==> config.mk <==
export PLATFORM = ihp-sg13g2
export DESIGN_NAME = piso_tx
export DESIGN_NICKNAME = d
export VERILOG_FILES = /design/src/rtl/piso_tx.sv
export SDC_FILE = /design/constraint.sdc
export NUM_CORES = 1
export LEC_CHECK = 0
export BUFFER_PORTS_ARGS = -buffer_cell sg13g2_buf_4
export CAP_MARGIN = 20
export CORE_AREA = 22 22 85 88
export DETAILED_ROUTE_END_ITERATION = 8
export DIE_AREA = 0 0 107 110
export HOLD_SLACK_MARGIN = 0.12
export PLACE_DENSITY = 0.39
export SETUP_SLACK_MARGIN = 0.02
export SLEW_MARGIN = 40
export SYNTH_ARGS = -nofsm -noshare
export SYNTH_HDL_FRONTEND = slang
export SYNTH_SLANG_ARGS = --single-unit
==> constraint.sdc <==
create_clock -name clk -period 2.58 [get_ports clk]
set_clock_uncertainty 0.2 [all_clocks]
set_input_delay 0.258 -clock clk [delete_from_list [all_inputs] [get_ports clk]]
set_output_delay 0.258 -clock clk [all_outputs]
set_load 0.005 [all_outputs]
==> src/rtl/piso_tx.sv <==
// piso_tx: parallel-in / serial-out transmitter, MSB first.
//
// A word offered on data_in is taken when load_valid && load_ready at a
// rising clk edge, then shifted out one bit per cycle on so with so_valid
// high.  done pulses on the last frame bit, which is also the one cycle
// (besides IDLE) where load_ready is high, so back-to-back words stream
// with no gap.
//
// Optional feature: define PISO_TX_PARITY_EN to append one even-parity
// bit (XOR of the captured word) after data_in[0]; done and load_ready
// then move to that parity cycle.  Default build has no parity logic.
//
// Ports:
//   clk        rising-edge clock
//   rst        asynchronous active-high reset
//   load_valid parallel word offered on data_in
//   load_ready block accepts a word this cycle (registered, 1 in reset)
//   data_in    WIDTH-bit parallel word, sampled only on accept
//   so         serial data out (registered)
//   so_valid   so carries a frame bit (registered)
//   busy       frame in progress (registered)
//   done       one-cycle pulse on the last frame bit (registered)

module piso_tx #(
    parameter int unsigned WIDTH = 4
) (
    input  logic             clk,
    input  logic             rst,
    input  logic             load_valid,
    output logic             load_ready,
    input  logic [WIDTH-1:0] data_in,
    output logic             so,
    output logic             so_valid,
    output logic             busy,
    output logic             done
);

    localparam int unsigned CW = $clog2(WIDTH + 1);

`ifdef PISO_TX_PARITY_EN
    typedef enum logic [1:0] {
        IDLE   = 2'd0,
        SHIFT  = 2'd1,
        PARITY = 2'd2
    } state_t;
`else
    typedef enum logic {
        IDLE  = 1'b0,
        SHIFT = 1'b1
    } state_t;
`endif

    state_t           state;
    // Holds the bits still to be sent, next one at the top.
    logic [WIDTH-1:0] shreg;
    // Bits remaining in the frame including the one currently on so.
    logic [CW-1:0]    cnt;
`ifdef PISO_TX_PARITY_EN
    logic             par;
`endif
    logic             accept;

    assign accept = load_valid && load_ready;

    // Frame sequencer with registered outputs.
    always_ff @(posedge clk or posedge rst) begin
        if (rst) begin
            state      <= IDLE;
            shreg      <= '0;
            cnt        <= '0;
            so         <= 1'b0;
            so_valid   <= 1'b0;
            busy       <= 1'b0;
            done       <= 1'b0;
            load_ready <= 1'b1;
`ifdef PISO_TX_PARITY_EN
            par        <= 1'b0;
`endif
        end else if (accept) begin
            // MSB goes straight to so; the rest waits in shreg.
            state      <= SHIFT;
            shreg      <= {data_in[WIDTH-2:0], 1'b0};
            cnt        <= CW'(WIDTH);
            so         <= data_in[WIDTH-1];
            so_valid   <= 1'b1;
            busy       <= 1'b1;
            done       <= 1'b0;
            load_ready <= 1'b0;
`ifdef PISO_TX_PARITY_EN
            par        <= ^data_in;
`endif
        end else begin
            case (state)
                SHIFT: begin
                    if (cnt != '0) begin
                        cnt <= cnt - CW'(1);
                    end
                    if (cnt == CW'(1)) begin
`ifdef PISO_TX_PARITY_EN
                        // Data done; one extra cycle carries the parity bit.
                        state      <= PARITY;
                        so         <= par;
                        so_valid   <= 1'b1;
                        busy       <= 1'b1;
                        done       <= 1'b1;
                        load_ready <= 1'b1;
`else
                        state      <= IDLE;
                        so         <= 1'b0;
                        so_valid   <= 1'b0;
                        busy       <= 1'b0;
                        done       <= 1'b0;
                        load_ready <= 1'b1;
`endif
                    end else begin
                        shreg    <= {shreg[WIDTH-2:0], 1'b0};
                        so       <= shreg[WIDTH-1];
                        so_valid <= 1'b1;
                        busy     <= 1'b1;
`ifdef PISO_TX_PARITY_EN
                        done       <= 1'b0;
                        load_ready <= 1'b0;
`else
                        // Next cycle carries data_in[0], the last frame bit.
                        done       <= (cnt == CW'(2));
                        load_ready <= (cnt == CW'(2));
`endif
                    end
                end
`ifdef PISO_TX_PARITY_EN
                PARITY: begin
                    state      <= IDLE;
                    so         <= 1'b0;
                    so_valid   <= 1'b0;
                    busy       <= 1'b0;
                    done       <= 1'b0;
                    load_ready <= 1'b1;
                end
`endif
                default: begin
                    state      <= IDLE;
                    so         <= 1'b0;
                    so_valid   <= 1'b0;
                    busy       <= 1'b0;
                    done       <= 1'b0;
                    load_ready <= 1'b1;
                end
            endcase
        end
    end

endmodule

## Word-level counts from Yosys, hierarchy flattened

Cells that the tools add are included.

| operators by class | value |
|---|---|
| muxes and demuxes | 18 |
| reductions and logical operators | 6 |
| multipliers | 0 |
| divide/modulo/power cells | 0 |
| order comparisons | 0 |
| eq/ne operators | 3 |
| bitwise logic cells | 0 |
| shift operators | 0 |
| $add $sub $neg | 1 |

Operators with widths:

| operator | count |
|---|---|
| $mux W1 | 12 |
| $mux W4 | 3 |
| $mux W3 | 3 |
| $reduce_and A2 Y1 | 2 |
| $reduce_bool A2 Y1 | 2 |
| $eq A3 B1 Y1 const B | 1 |
| $eq A3 B2 Y1 const B | 1 |
| $reduce_bool A3 Y1 | 1 |
| $sub A3 B1 Y3 const B | 1 |
| $ne A2 B2 Y1 const B | 1 |
| $logic_and A1 B1 Y1 | 1 |

| word-level totals | value |
|---|---|
| logic and storage cells | 34 |
| bits in latches | 0 |
| input port bits | 7 |
| memories | 0 |
| register bits | 11 |
| bits in writable memories | 0 |
| memory bits (read-only) | 0 |

## Depth between registers and ports, before layout

Gate-level depths: netlist (run 1).

| logic depth | value |
|---|---|
| depth in word-level cells | 4 |
| mapped depth | 4 |
| mapped depth without buffers | 3 |

## Worst setup path before layout (run 1)

Ideal clock, no wire load.

| path | value |
|---|---|
| path kind | input to register |
| from | input load_valid |
| to | register shreg[2] |
| arrival | 707 ps |
| setup slack | 1551 ps |
| library setup time | 122 ps |
| cell stages on the path | 3 |
| data required time | 2258 ps |
| cell sequence | nor2b_2 > mux2_1 > mux2_1 |

| between the ends | value |
|---|---|
| cells in the longest elaborated chain, start to end | 3 |
| elaborated cells between the ends (all ways) | 5 |
| classes of those cells | eq/ne: 1; mux: 1; reduce/logical: 3 |

RTL lines:

| item | RTL line | source |
|---|---|---|
| start: declaration | 29 | `input logic load_valid,` |
| $logic_and A1 B1 Y1 * | 63 | `assign accept = load_valid && load_ready;` |
| $ne A2 B2 Y1 (no source line) / $reduce_bool A2 Y1 (equally long branches) | -- |  |
| $reduce_and A2 Y1 (no source line) | -- |  |
| end signal: assignment | 82 | `shreg <= {data_in[WIDTH-2:0], 1'b0};` |
| end signal: assignment | 116 | `shreg <= {shreg[WIDTH-2:0], 1'b0};` |
| end: declaration | 55 | `logic [WIDTH-1:0] shreg;` |

Every way passes the cells marked *; elsewhere a longest branch is shown, timed or not.
A chain may end at the register's enable or synchronous reset.

## Worst setup path after layout (run 1)

| path | value |
|---|---|
| from | input load_valid |
| to | register shreg[1] |

The elaborated chain is that of the path after synthesis.

==> summary.md, run 1 <==
| Metric | Value |
|---|---|
| DR WL/cell | 23.18 um |
| Number of global-route vias before repair | 337 |
| Max Root-Sink Buffers | 2 |
| Initial Util | 0.2025 |
| Most used cell, CP | dlygate4sd3_1 |
| Final #Nets | 66 |
| Share of layout cells above drive strength 1 | 0.2982 |
| Commonest cells after routing, fill and taps aside | buf_4 (11), dfrbpq_1 (10), mux2_1 (5), inv_1 (4), o21ai_1 (4) |
| Most common cell after layout, fill and taps aside | buf_4 |
| Post-synth top area share | 0.5987 |
| Setup WS pre-CTS | 1.410 ns |
| Peak Freq | 0.5873 GHz |
| Drt drc | 0 |
| RSZ-0062 raised after global routing | no |
| Tapcells | 0 |
| Clk Latency, worst-skew pair | 0.15 ns |
| Number of I/O pins | 12 |
| Gr ovfl total | 0 |
| Max cap viols | 0 |
| Top post-synthesis cells by area | dfrbpq_1 (60%), mux2_1 (11%), o21ai_1 (4.4%), inv_1 (2.7%), nand2_1 (2.7%) |
| RD Place Congestion | 0.4665 |
| Post-CTS Setup Bufs | 0 |
| Hold_buf cts | 3 |
| Area after DPL | 963.4 um2 |
| Pin count of the biggest net entering global routing | 9 |
| Final hold violations | 0 |
| Worst Hold Class | reg -> reg |
| Post-Syn Instances | 41 |
| GRT Total Usage | 0.01707 |
| Worst r2r path cells | 4 |
| CTS tree | done |
| RR Startpoint | cnt[2] |
| DR iter-0 viols | 5 |
| Critical Path Start | load_valid |
| Antenna viol nets, final | 0 |
| Initial antenna violation count | 0 |
| Drt via density | 5.456 |
| DR vias | 311 |
| Crit path cell chain | dlygate4sd3_1, buf_4, nand2b_1, nand3_1, o21ai_1, dlygate4sd3_1 |
| Power density over cell area | 513.4 nW/um2 |
| Resized cells post-CTS | 0 |
| Setup crit end | shreg[1] |
| Final wirelength | 1.321 mm |
| Reg clk slew, reported paths | 0.06 ns |
| Data arrival, critical path | 1.54 ns |
| Drt pass-1 iters | 3 |
| Register Area | 489.9 um2 |
| Die area | 11,770 um2 |
| Clk root buf | buf_2 |
| Worst EP required | 2.42 ns |
| CP Launch Type | input port |
| H-tree depth | 1 |
| Port-buffer cells | 11 |
| P_leak | 193.7 nW |
| Synth Cell Area | 818.3 um2 |
| Rows | 17 |
| Register area share after synthesis | 0.5987 |
| FF-to-FF End | shreg[1] |
| CP max stage cell | dlygate4sd3_1 |
| Crit Path Max Fanout | 6 |
| Clk sinks | 10 |
| Period Utilization, post-route | 0.6599 |
| Leading area contributor after synthesis | dfrbpq_1 |
| Final setup TNS | 0 ns |
| Critical path class | in -> reg |
| Die width | 107 um |
| Die height | 110 um |
| Yosys warns | 1 |
| Antenna cell count | 0 |
| Final Max Slew Viols | 0 |
| Count of final setup violators | 0 |
| Tmin final | 1.703 ns |
| Max stage delay on crit path | 0.40 ns |
| Relative slew margins | 0.8866 |
| Num CTS Buffers | 3 |
| First-pass GRT wire length | 2.023 mm |
| Status | finished, final reports clean |
| Fin area | 1040 um2 |
| Worst setup margin | 0.8774 ns |
| Overall Power | 0.5338 mW |
| Multi-input logic area | 284.9 um2 |
| Post-synthesis cell type count | 16 |
| Synthesis-stage register bit count | 10 |
| Syn Area/Cell | 19.96 um2 |
| Max-fanout violation count | 0 |
| Worst vdd ir | 0.001913 V |
| CP Capture Type | flop |
| Core Region | 4041 um2 |
| Setup slack, reg-to-reg | 1.12 ns |
| Worst Max-Slew Pin Slew | 0.2844 ns |
| Final hold slack | 0.1270 ns |
| Fill cells | 276 |
| Synth-to-Final Area Change | 27.05% |
| Mapped Nets | 48 |
| DP HPWL | 1.031 mm |
## layer usage
metal / wire length (um) / up-vias / GRT usage / part of all wire
Metal1: - / 176 / - / -
Metal2: 573 / 133 / 0.03227 / 0.43
Metal3: 735 / 2 / 0.03535 / 0.56
Metal4: 12 / 0 / 0 / 0.0091
Metal5: 0 / - / 0 / 0
## metrics by stage
stage | instances | util
final | 57 | 0.2573
after global routing | 57 | 0.2573
after CTS | 57 | 0.2573
after detailed placement | 51 | 0.2384
after global placement | 51 | 0.2384
after floorplan | 41 | -
## sequential cells by signal, indices dropped and copies added (netlist names)
name	cells
load_ready	1
done	1
cnt	3
state	1
so	1
shreg	3
## cells in the mapped netlist
library cell  number
o21ai_1            4
a21oi_1            2
or4_2              1
and2_1             2
nor4_1             1
inv_1              4
buf_1              1
nor2b_2            1
nand2_1            3
nand2b_2           1
nand3_1            2
nor2b_1            1
mux2_1             5
dfrbpq_1          10
buf_4              1
nand2b_1           2
## cell families after synthesis
group                  count (synthesis)  share of synthesized area
multiplexers                           5                     0.1109
buffers and inverters                  6                    0.05322
AO/OA/AOI/OAI                          6                    0.06652
AND/OR/NAND/NOR                       14                     0.1707
flip-flops                            10                     0.5987
## critical path, delay by kind of cell
kind                   cells  cell delay (ns)
AOI/OAI and AO/OA          1             0.15
and+or+nand+nor            2             0.30
buffers and inverters      3             0.84
## worst min-delay path by stage
stage,start,endpoint,slack (ns),cells after the start
after floorplan,shreg[1],shreg[1],0.08,2
after global placement,shreg[1],shreg[1],0.09,2
after detailed placement,shreg[1],shreg[1],0.09,2
after CTS,shreg[3],shreg[3],0.13,1
after global routing,shreg[2],shreg[2],0.14,1
final,shreg[3],shreg[3],0.13,1
## area by class of cell
| type | count | area share |
|---|---|---|
| clock buffer | 3 | 0.02618 |
| inverter | 4 | 0.02094 |
| multi-input combinational | 25 | 0.2740 |
| sequential | 10 | 0.4712 |
| timing repair buffer | 15 | 0.2077 |
## power by group
part	switching, mW	internal [mW]
clock network	0.0298	0.0231
logic	0.0580	0.100
registers	0.0282	0.294
total	0.116	0.418
(Power assumes the default switching activity.)
==> run 2: changes to the inputs <==
- PLACE_DENSITY: 0.39 -> 0.4
- clock period: 2.58 -> 1.5 ns (I/O delays scaled with it)
==> run 2 against run 1 <==
Against the previous run:
- first-iteration DRC count fell by 40%
- register-to-register slack got worse by 0.83 ns
- combinational power rose by 87%
- non-clock buffer count up 6
- worst hold slack lost 0.0049 ns
- via count rose by 9.3%
- die area unchanged
- global-route usage increased by 0.23 points
- highest routed layer is now Metal3
==> summary.md, run 2 (synthesis gave the netlist of run 1 again) <==
| Metric | Value |
|---|---|
| Status | finished, final reports clean |
| Worst EP required | 1.32 ns |
| Count of final setup violators | 0 |
| RR Startpoint | load_ready |
| Antenna viol nets, final | 0 |
| Post-CTS Setup Bufs | 0 |
| Crit path cell chain | dlygate4sd3_1, buf_4, nand2_1, dlygate4sd3_1, o21ai_1 |
| Max stage delay on crit path | 0.38 ns |
| Die height | 110 um |
| Reg clk slew, reported paths | 0.06 ns |
| Power density over cell area | 829.3 nW/um2 |
| Initial Util | 0.2025 |
| DR vias | 340 |
| Data arrival, critical path | 1.05 ns |
| Worst path buffer plus inverter count | 3 |
| Most used cell, CP | dlygate4sd3_1 |
| CTS tree | done |
| H-tree depth | 1 |
| Final Max Slew Viols | 0 |
| Clk Latency, worst-skew pair | 0.15 ns |
| Max-fanout violation count | 0 |
| RD Place Congestion | 0.4744 |
| Synth-to-Final Area Change | 39.02% |
| DR WL/cell | 22.37 um |
| Final wirelength | 1.409 mm |
| Initial antenna violation count | 0 |
| Rows | 17 |
| Drt via density | 5.397 |
| First-pass GRT wire length | 2.332 mm |
| CP Launch Type | input port |
| Overall Power | 0.9434 mW |
| Number of global-route vias before repair | 376 |
| Drt drc | 0 |
| Area after DPL | 963.4 um2 |
| Core Region | 4041 um2 |
| CP Capture Type | flop |
| FF-to-FF End | shreg[1] |
| Die width | 107 um |
| CP delay by family, top | buffers and inverters |
| Net switching power | 0.2050 mW |
| Crit Path Max Fanout | 1 |
| RSZ-0062 raised after global routing | no |
| Most common cell after layout, fill and taps aside | buf_4 |
| Wire length on Metal2 | 626 um |
| Max cap viols | 0 |
| Tmin final | 1.231 ns |
| Antenna cell count | 0 |
| Clock power frac | 0.097 |
| Worst Max-Slew Pin Slew | 0.2684 ns |
| Cell depth of the worst setup path | 5 |
| Setup crit end | shreg[1] |
| Worst r2r path cells | 4 |
| Share of layout cells above drive strength 1 | 0.2698 |
| Gate power share | 0.313 |
| Critical Path Start | data_in[0] |
| GRT Total Usage | 0.01941 |
| Worst vdd ir | 0.001759 V |
| Clk root buf | buf_2 |
| Fill cells | 281 |
| Final #Nets | 72 |
| Final hold slack | 0.1221 ns |
| Sequential share of power | 0.589 |
| Setup WS pre-CTS | 0.4198 ns |
| Final hold violations | 0 |
| Num CTS Buffers | 3 |
| Number of I/O pins | 12 |
| Metal3 routed WL | 783 um |
| Final setup TNS | 0 ns |
| Drt pass-1 iters | 3 |
| Clk sinks | 10 |
| Tapcells | 0 |
| Max Root-Sink Buffers | 2 |
| Int Pwr | 0.7382 mW |
| Port-buffer cells | 11 |
| Commonest cells after routing, fill and taps aside | buf_4 (11), dfrbpq_1 (10), dlygate4sd3_1 (9), mux2_1 (5) |
| Resized cells post-CTS | 0 |
| P_leak | 188.2 nW |
| Worst setup margin | 0.2688 ns |
| DR iter-0 viols | 3 |
| Period Utilization, post-route | 0.8208 |
| DR WL Metal4 | 0 um |
| Peak Freq | 0.8122 GHz |
| CP max stage cell | dlygate4sd3_1 |
| Critical path class | in -> reg |
| Fin area | 1138 um2 |
| Gr ovfl total | 0 |
| Worst Hold Class | reg -> reg |
| Sw frac | 0.2173 |
| Biggest regs | cnt x3, shreg x3 |
| DP HPWL | 1.061 mm |
| Relative slew margins | 0.8930 |
| Setup slack, reg-to-reg | 0.29 ns |
| Hold_buf cts | 9 |
| Pin count of the biggest net entering global routing | 8 |
| Die area | 11,770 um2 |
==> run 2: worst min-delay path by stage <==
stage | startpoint | endpoint | slack [ns] | depth (start not counted)
2_1_floorplan | data_in[0] | shreg[1] | 0.05 | 2
6_report | shreg[3] | shreg[3] | 0.12 | 1
3_3_place_gp | shreg[1] | shreg[1] | 0.09 | 2
3_5_place_dp | shreg[1] | shreg[1] | 0.10 | 2
5_1_grt | shreg[3] | shreg[3] | 0.14 | 1
4_1_cts | shreg[3] | shreg[3] | 0.13 | 1
==> run 2: final cells by class <==
| type | count | area, um2 | area share |
|---|---|---|---|
| Sequential cell | 10 | 489.9 | 0.4306 |
| Timing Repair Buffer | 21 | 313.9 | 0.2759 |
| Multi-Input combinational cell | 25 | 284.9 | 0.2504 |
| Clock buffer | 3 | 27.22 | 0.02392 |
| Inverter | 4 | 21.77 | 0.01914 |
==> run 2: metrics by stage <==
stage,util,std cells
after global placement,0.2384,51
final,0.2815,63
after floorplan,-,41
after global routing,0.2815,63
after detailed placement,0.2384,51
after CTS,0.2815,63
==> run 2: worst register-to-register path, stage delays in order (launching register included) <==
cell and delay [ns]:
dfrbpq_1 0.20, nor2b_2 0.16, nand2_1 0.08, dlygate4sd3_1 0.38, o21ai_1 0.04
==> run 2: power groups by stage <==
stage	clock network, mW	registers, mW	logic (mW)
2_1_floorplan	0	0.552	0.193
3_3_place_gp	0	0.563	0.271
3_5_place_dp	0	0.566	0.263
4_1_cts	0.0977	0.557	0.302
5_1_grt	0.107	0.565	0.330
6_report	0.0919	0.556	0.295
==> run 2: routing by layer <==
metal   vias up  GRT usage  part of all wire
Metal5        -          0                 0
Metal4        0          0                 0
Metal2      151    0.03922              0.44
Metal3        0    0.03822              0.56
Metal1      189          -                 -
==> run 3: changes to the inputs <==
- ABC_AREA: default -> 1
- PLACE_DENSITY: 0.4 -> 0.42
- clock period: 1.5 -> 1.13 ns (I/O delays scaled with it)
==> run 3 against run 2 <==
Against the previous run:
- the run now ends with hold timing unresolved
- sequential share of layout area decreased by 1.2 points
- global-route usage increased by 0.39 points
- setup slack got worse by 0.14 ns
- cell count increased by 22%
- register-to-register slack got worse by 0.16 ns
- clock-buffer cell count unchanged
- synthesized area increased by 7.3%
- core utilization increased by 0.81 points
- largest power group unchanged
- highest routed layer unchanged
==> summary.md, run 3 <==
| Metric | Value |
|---|---|
| Status | complete, but fails checks |
| Violated checks | hold timing |
| Initial Util | 0.2173 |
| Clk Latency, worst-skew pair | 0.16 ns |
| Synth Cell Area | 878.2 um2 |
| Overall Power | 1.298 mW |
| Drt via density | 5.364 |
| Setup slack, reg-to-reg | 0.13 ns |
| Final hold violations | 1 |
| Worst EP required | 0.97 ns |
| CP max stage cell | dlygate4sd3_1 |
| Count of final setup violators | 0 |
| First-pass GRT wire length | 2.815 mm |
| Commonest cells after routing, fill and taps aside | nand2_1 (14), buf_4 (11), dfrbpq_1 (10), inv_1 (8), dlygate4sd3_1 (6) |
| Worst Hold Class | in -> reg |
| Crit path cell chain | dlygate4sd3_1, nand3_1, nand2_1 |
| Antenna viol nets, final | 0 |
| Worst r2r path cells | 3 |
| Antenna cell count | 0 |
| Top post-synthesis cells by area | dfrbpq_1 (56%), nand2_1 (12%), nand3_1 (5.2%), inv_1 (5.0%), o21ai_1 (4.1%) |
| HP Start | load_valid |
| Die width | 107 um |
| Data arrival, critical path | 0.85 ns |
| Syn Area/Cell | 15.68 um2 |
| Fin area | 1170 um2 |
| Worst Max-Slew Pin Slew | 0.1817 ns |
| CP Capture Type | flop |
| Post-CTS Setup Bufs | 0 |
| Peak Freq | 0.9955 GHz |
| Drt drc | 0 |
| Final setup TNS | 0 ns |
| DP HPWL | 1.212 mm |
| CP Launch Type | flop |
| Port-buffer cells | 11 |
| Critical Path Start | shreg[2] |
| Gr ovfl total | 0 |
| Max Root-Sink Buffers | 2 |
| P_leak | 182.6 nW |
| CP delay by family, top | buffers and inverters |
| Clk sinks | 10 |
| RR Startpoint | shreg[2] |
| Final wirelength | 1.628 mm |
| Tapcells | 0 |
| Biggest regs | cnt x3, shreg x3 |
| Register area share after synthesis | 0.5579 |
| Die height | 110 um |
| RD Place Congestion | 0.4669 |
| DR WL/cell | 21.14 um |
| Crit Path Max Fanout | 2 |
| Post-synth top area share | 0.5579 |
| Top-count cell post-synth | nand2_1 |
| Hold EP | load_ready |
| Most common cell after layout, fill and taps aside | nand2_1 |
| Final core utilization | 0.2896 |
| Initial antenna violation count | 0 |
| Number of I/O pins | 12 |
| Worst path buffer plus inverter count | 1 |
| Top FF cell, synth | dfrbpq_1 |
| Multi-input logic area | 303.0 um2 |
| Core Region | 4041 um2 |
| Share of layout cells above drive strength 1 | 0.2468 |
| RSZ-0062 raised after global routing | no |
| Power density over cell area | 1109 nW/um2 |
| Final hold slack | -0.02296 ns |
| Reg clk slew, reported paths | 0.05 ns |
| Final Max Slew Viols | 0 |
| Fill cells | 291 |
| Tmin final | 1.005 ns |
| Pin count of the biggest net entering global routing | 8 |
| Worst vdd ir | 0.002980 V |
| Critical path class | reg -> reg |
| Synthesis-stage register bit count | 10 |
| Post-synth top cells | nand2_1 (14), dfrbpq_1 (10), inv_1 (8) |
| GRT Total Usage | 0.02327 |
| Final #Nets | 86 |
| Max stage delay on crit path | 0.37 ns |
| Max-fanout violation count | 0 |
| H-tree depth | 1 |
| DR vias | 413 |
| Resized cells post-CTS | 0 |
| Area after DPL | 1045 um2 |
| Register Area | 489.9 um2 |
| Post-Syn Instances | 56 |
| Synth-to-Final Area Change | 33.26% |
| Max cap viols | 0 |
| Number of global-route vias before repair | 450 |
| Yosys warns | 1 |
| Leading area contributor after synthesis | dfrbpq_1 |
| CTS tree | done |
| Hold Path Cell Cnt | 3 |
| DR iter-0 viols | 17 |
| FF-to-FF End | shreg[2] |
| Die area | 11,770 um2 |
| Mapped Nets | 63 |
| Period Utilization, post-route | 0.8890 |
| Drt pass-1 iters | 4 |
| Relative slew margins | 0.9275 |
| Num CTS Buffers | 3 |
| Hold_buf cts | 6 |
| Rows | 17 |
| Post-synthesis cell type count | 16 |
| Clk root buf | buf_2 |
==> run 3: cell count changes after synthesis, moves of 2 or more <==
cell / previous run / this run
nand2_1: 3 / 14
mux2_1: 5 / 0
nand3_1: 2 / 5
nand2_2: 0 / 3
inv_1: 4 / 8
nand2b_1: 2 / 0
nor2_1: 0 / 2
==> run 3: per-stage QoR <==
stage	setup WS [ns]	cells
2_1_floorplan	0.2593	56
3_3_place_gp	0.1824	68
3_5_place_dp	0.1712	68
4_1_cts	0.1247	77
5_1_grt	0.05466	77
6_report	0.1255	77
==> run 3: final cells by class <==
class                           instances  area share
Clock buffer                            3     0.02326
Inverter                                9     0.04651
Timing Repair Buffer                   20      0.2527
Sequential cell                        10      0.4186
Multi-Input combinational cell         35      0.2589
==> run 3: layer usage <==
metal / up-vias / wire (um) / GRT usage
Metal1: 227 / - / -
Metal2: 186 / 874 / 0.05964
Metal3: 0 / 753 / 0.03599
Metal4: 0 / 0 / 0
Metal5: - / 0 / 0
==> run 3: power by group <==
part           internal (mW)  total (mW)  switching, mW
combinational          0.209       0.415          0.207
sequential             0.684       0.758         0.0734
clock                 0.0528       0.125         0.0722
total                  0.946        1.30          0.352
==> run 3: worst max-delay path by stage <==
stage               end  cells past startpoint
2_1_floorplan  shreg[2]                      6
3_3_place_gp   shreg[3]                      6
3_5_place_dp   shreg[2]                      6
4_1_cts        shreg[1]                      4
5_1_grt        shreg[2]                      3
6_report       shreg[2]                      3
==> run 3: cell families (layout without fill, tap and decap cells) <==
group | count (synthesis) | count (layout) | share of synthesized area
simple gates | 27 | 27 | 0.2541
buf+inv | 11 | 32 | 0.09711
flops | 10 | 10 | 0.5579
compound gates | 7 | 7 | 0.07434
xor+xnor | 1 | 1 | 0.01653
==> run 3: tightest hold or removal path: stages <==
cell,delay (ns)
buf_4,0.06
nand2_2,0.06
a21oi_1,0.07
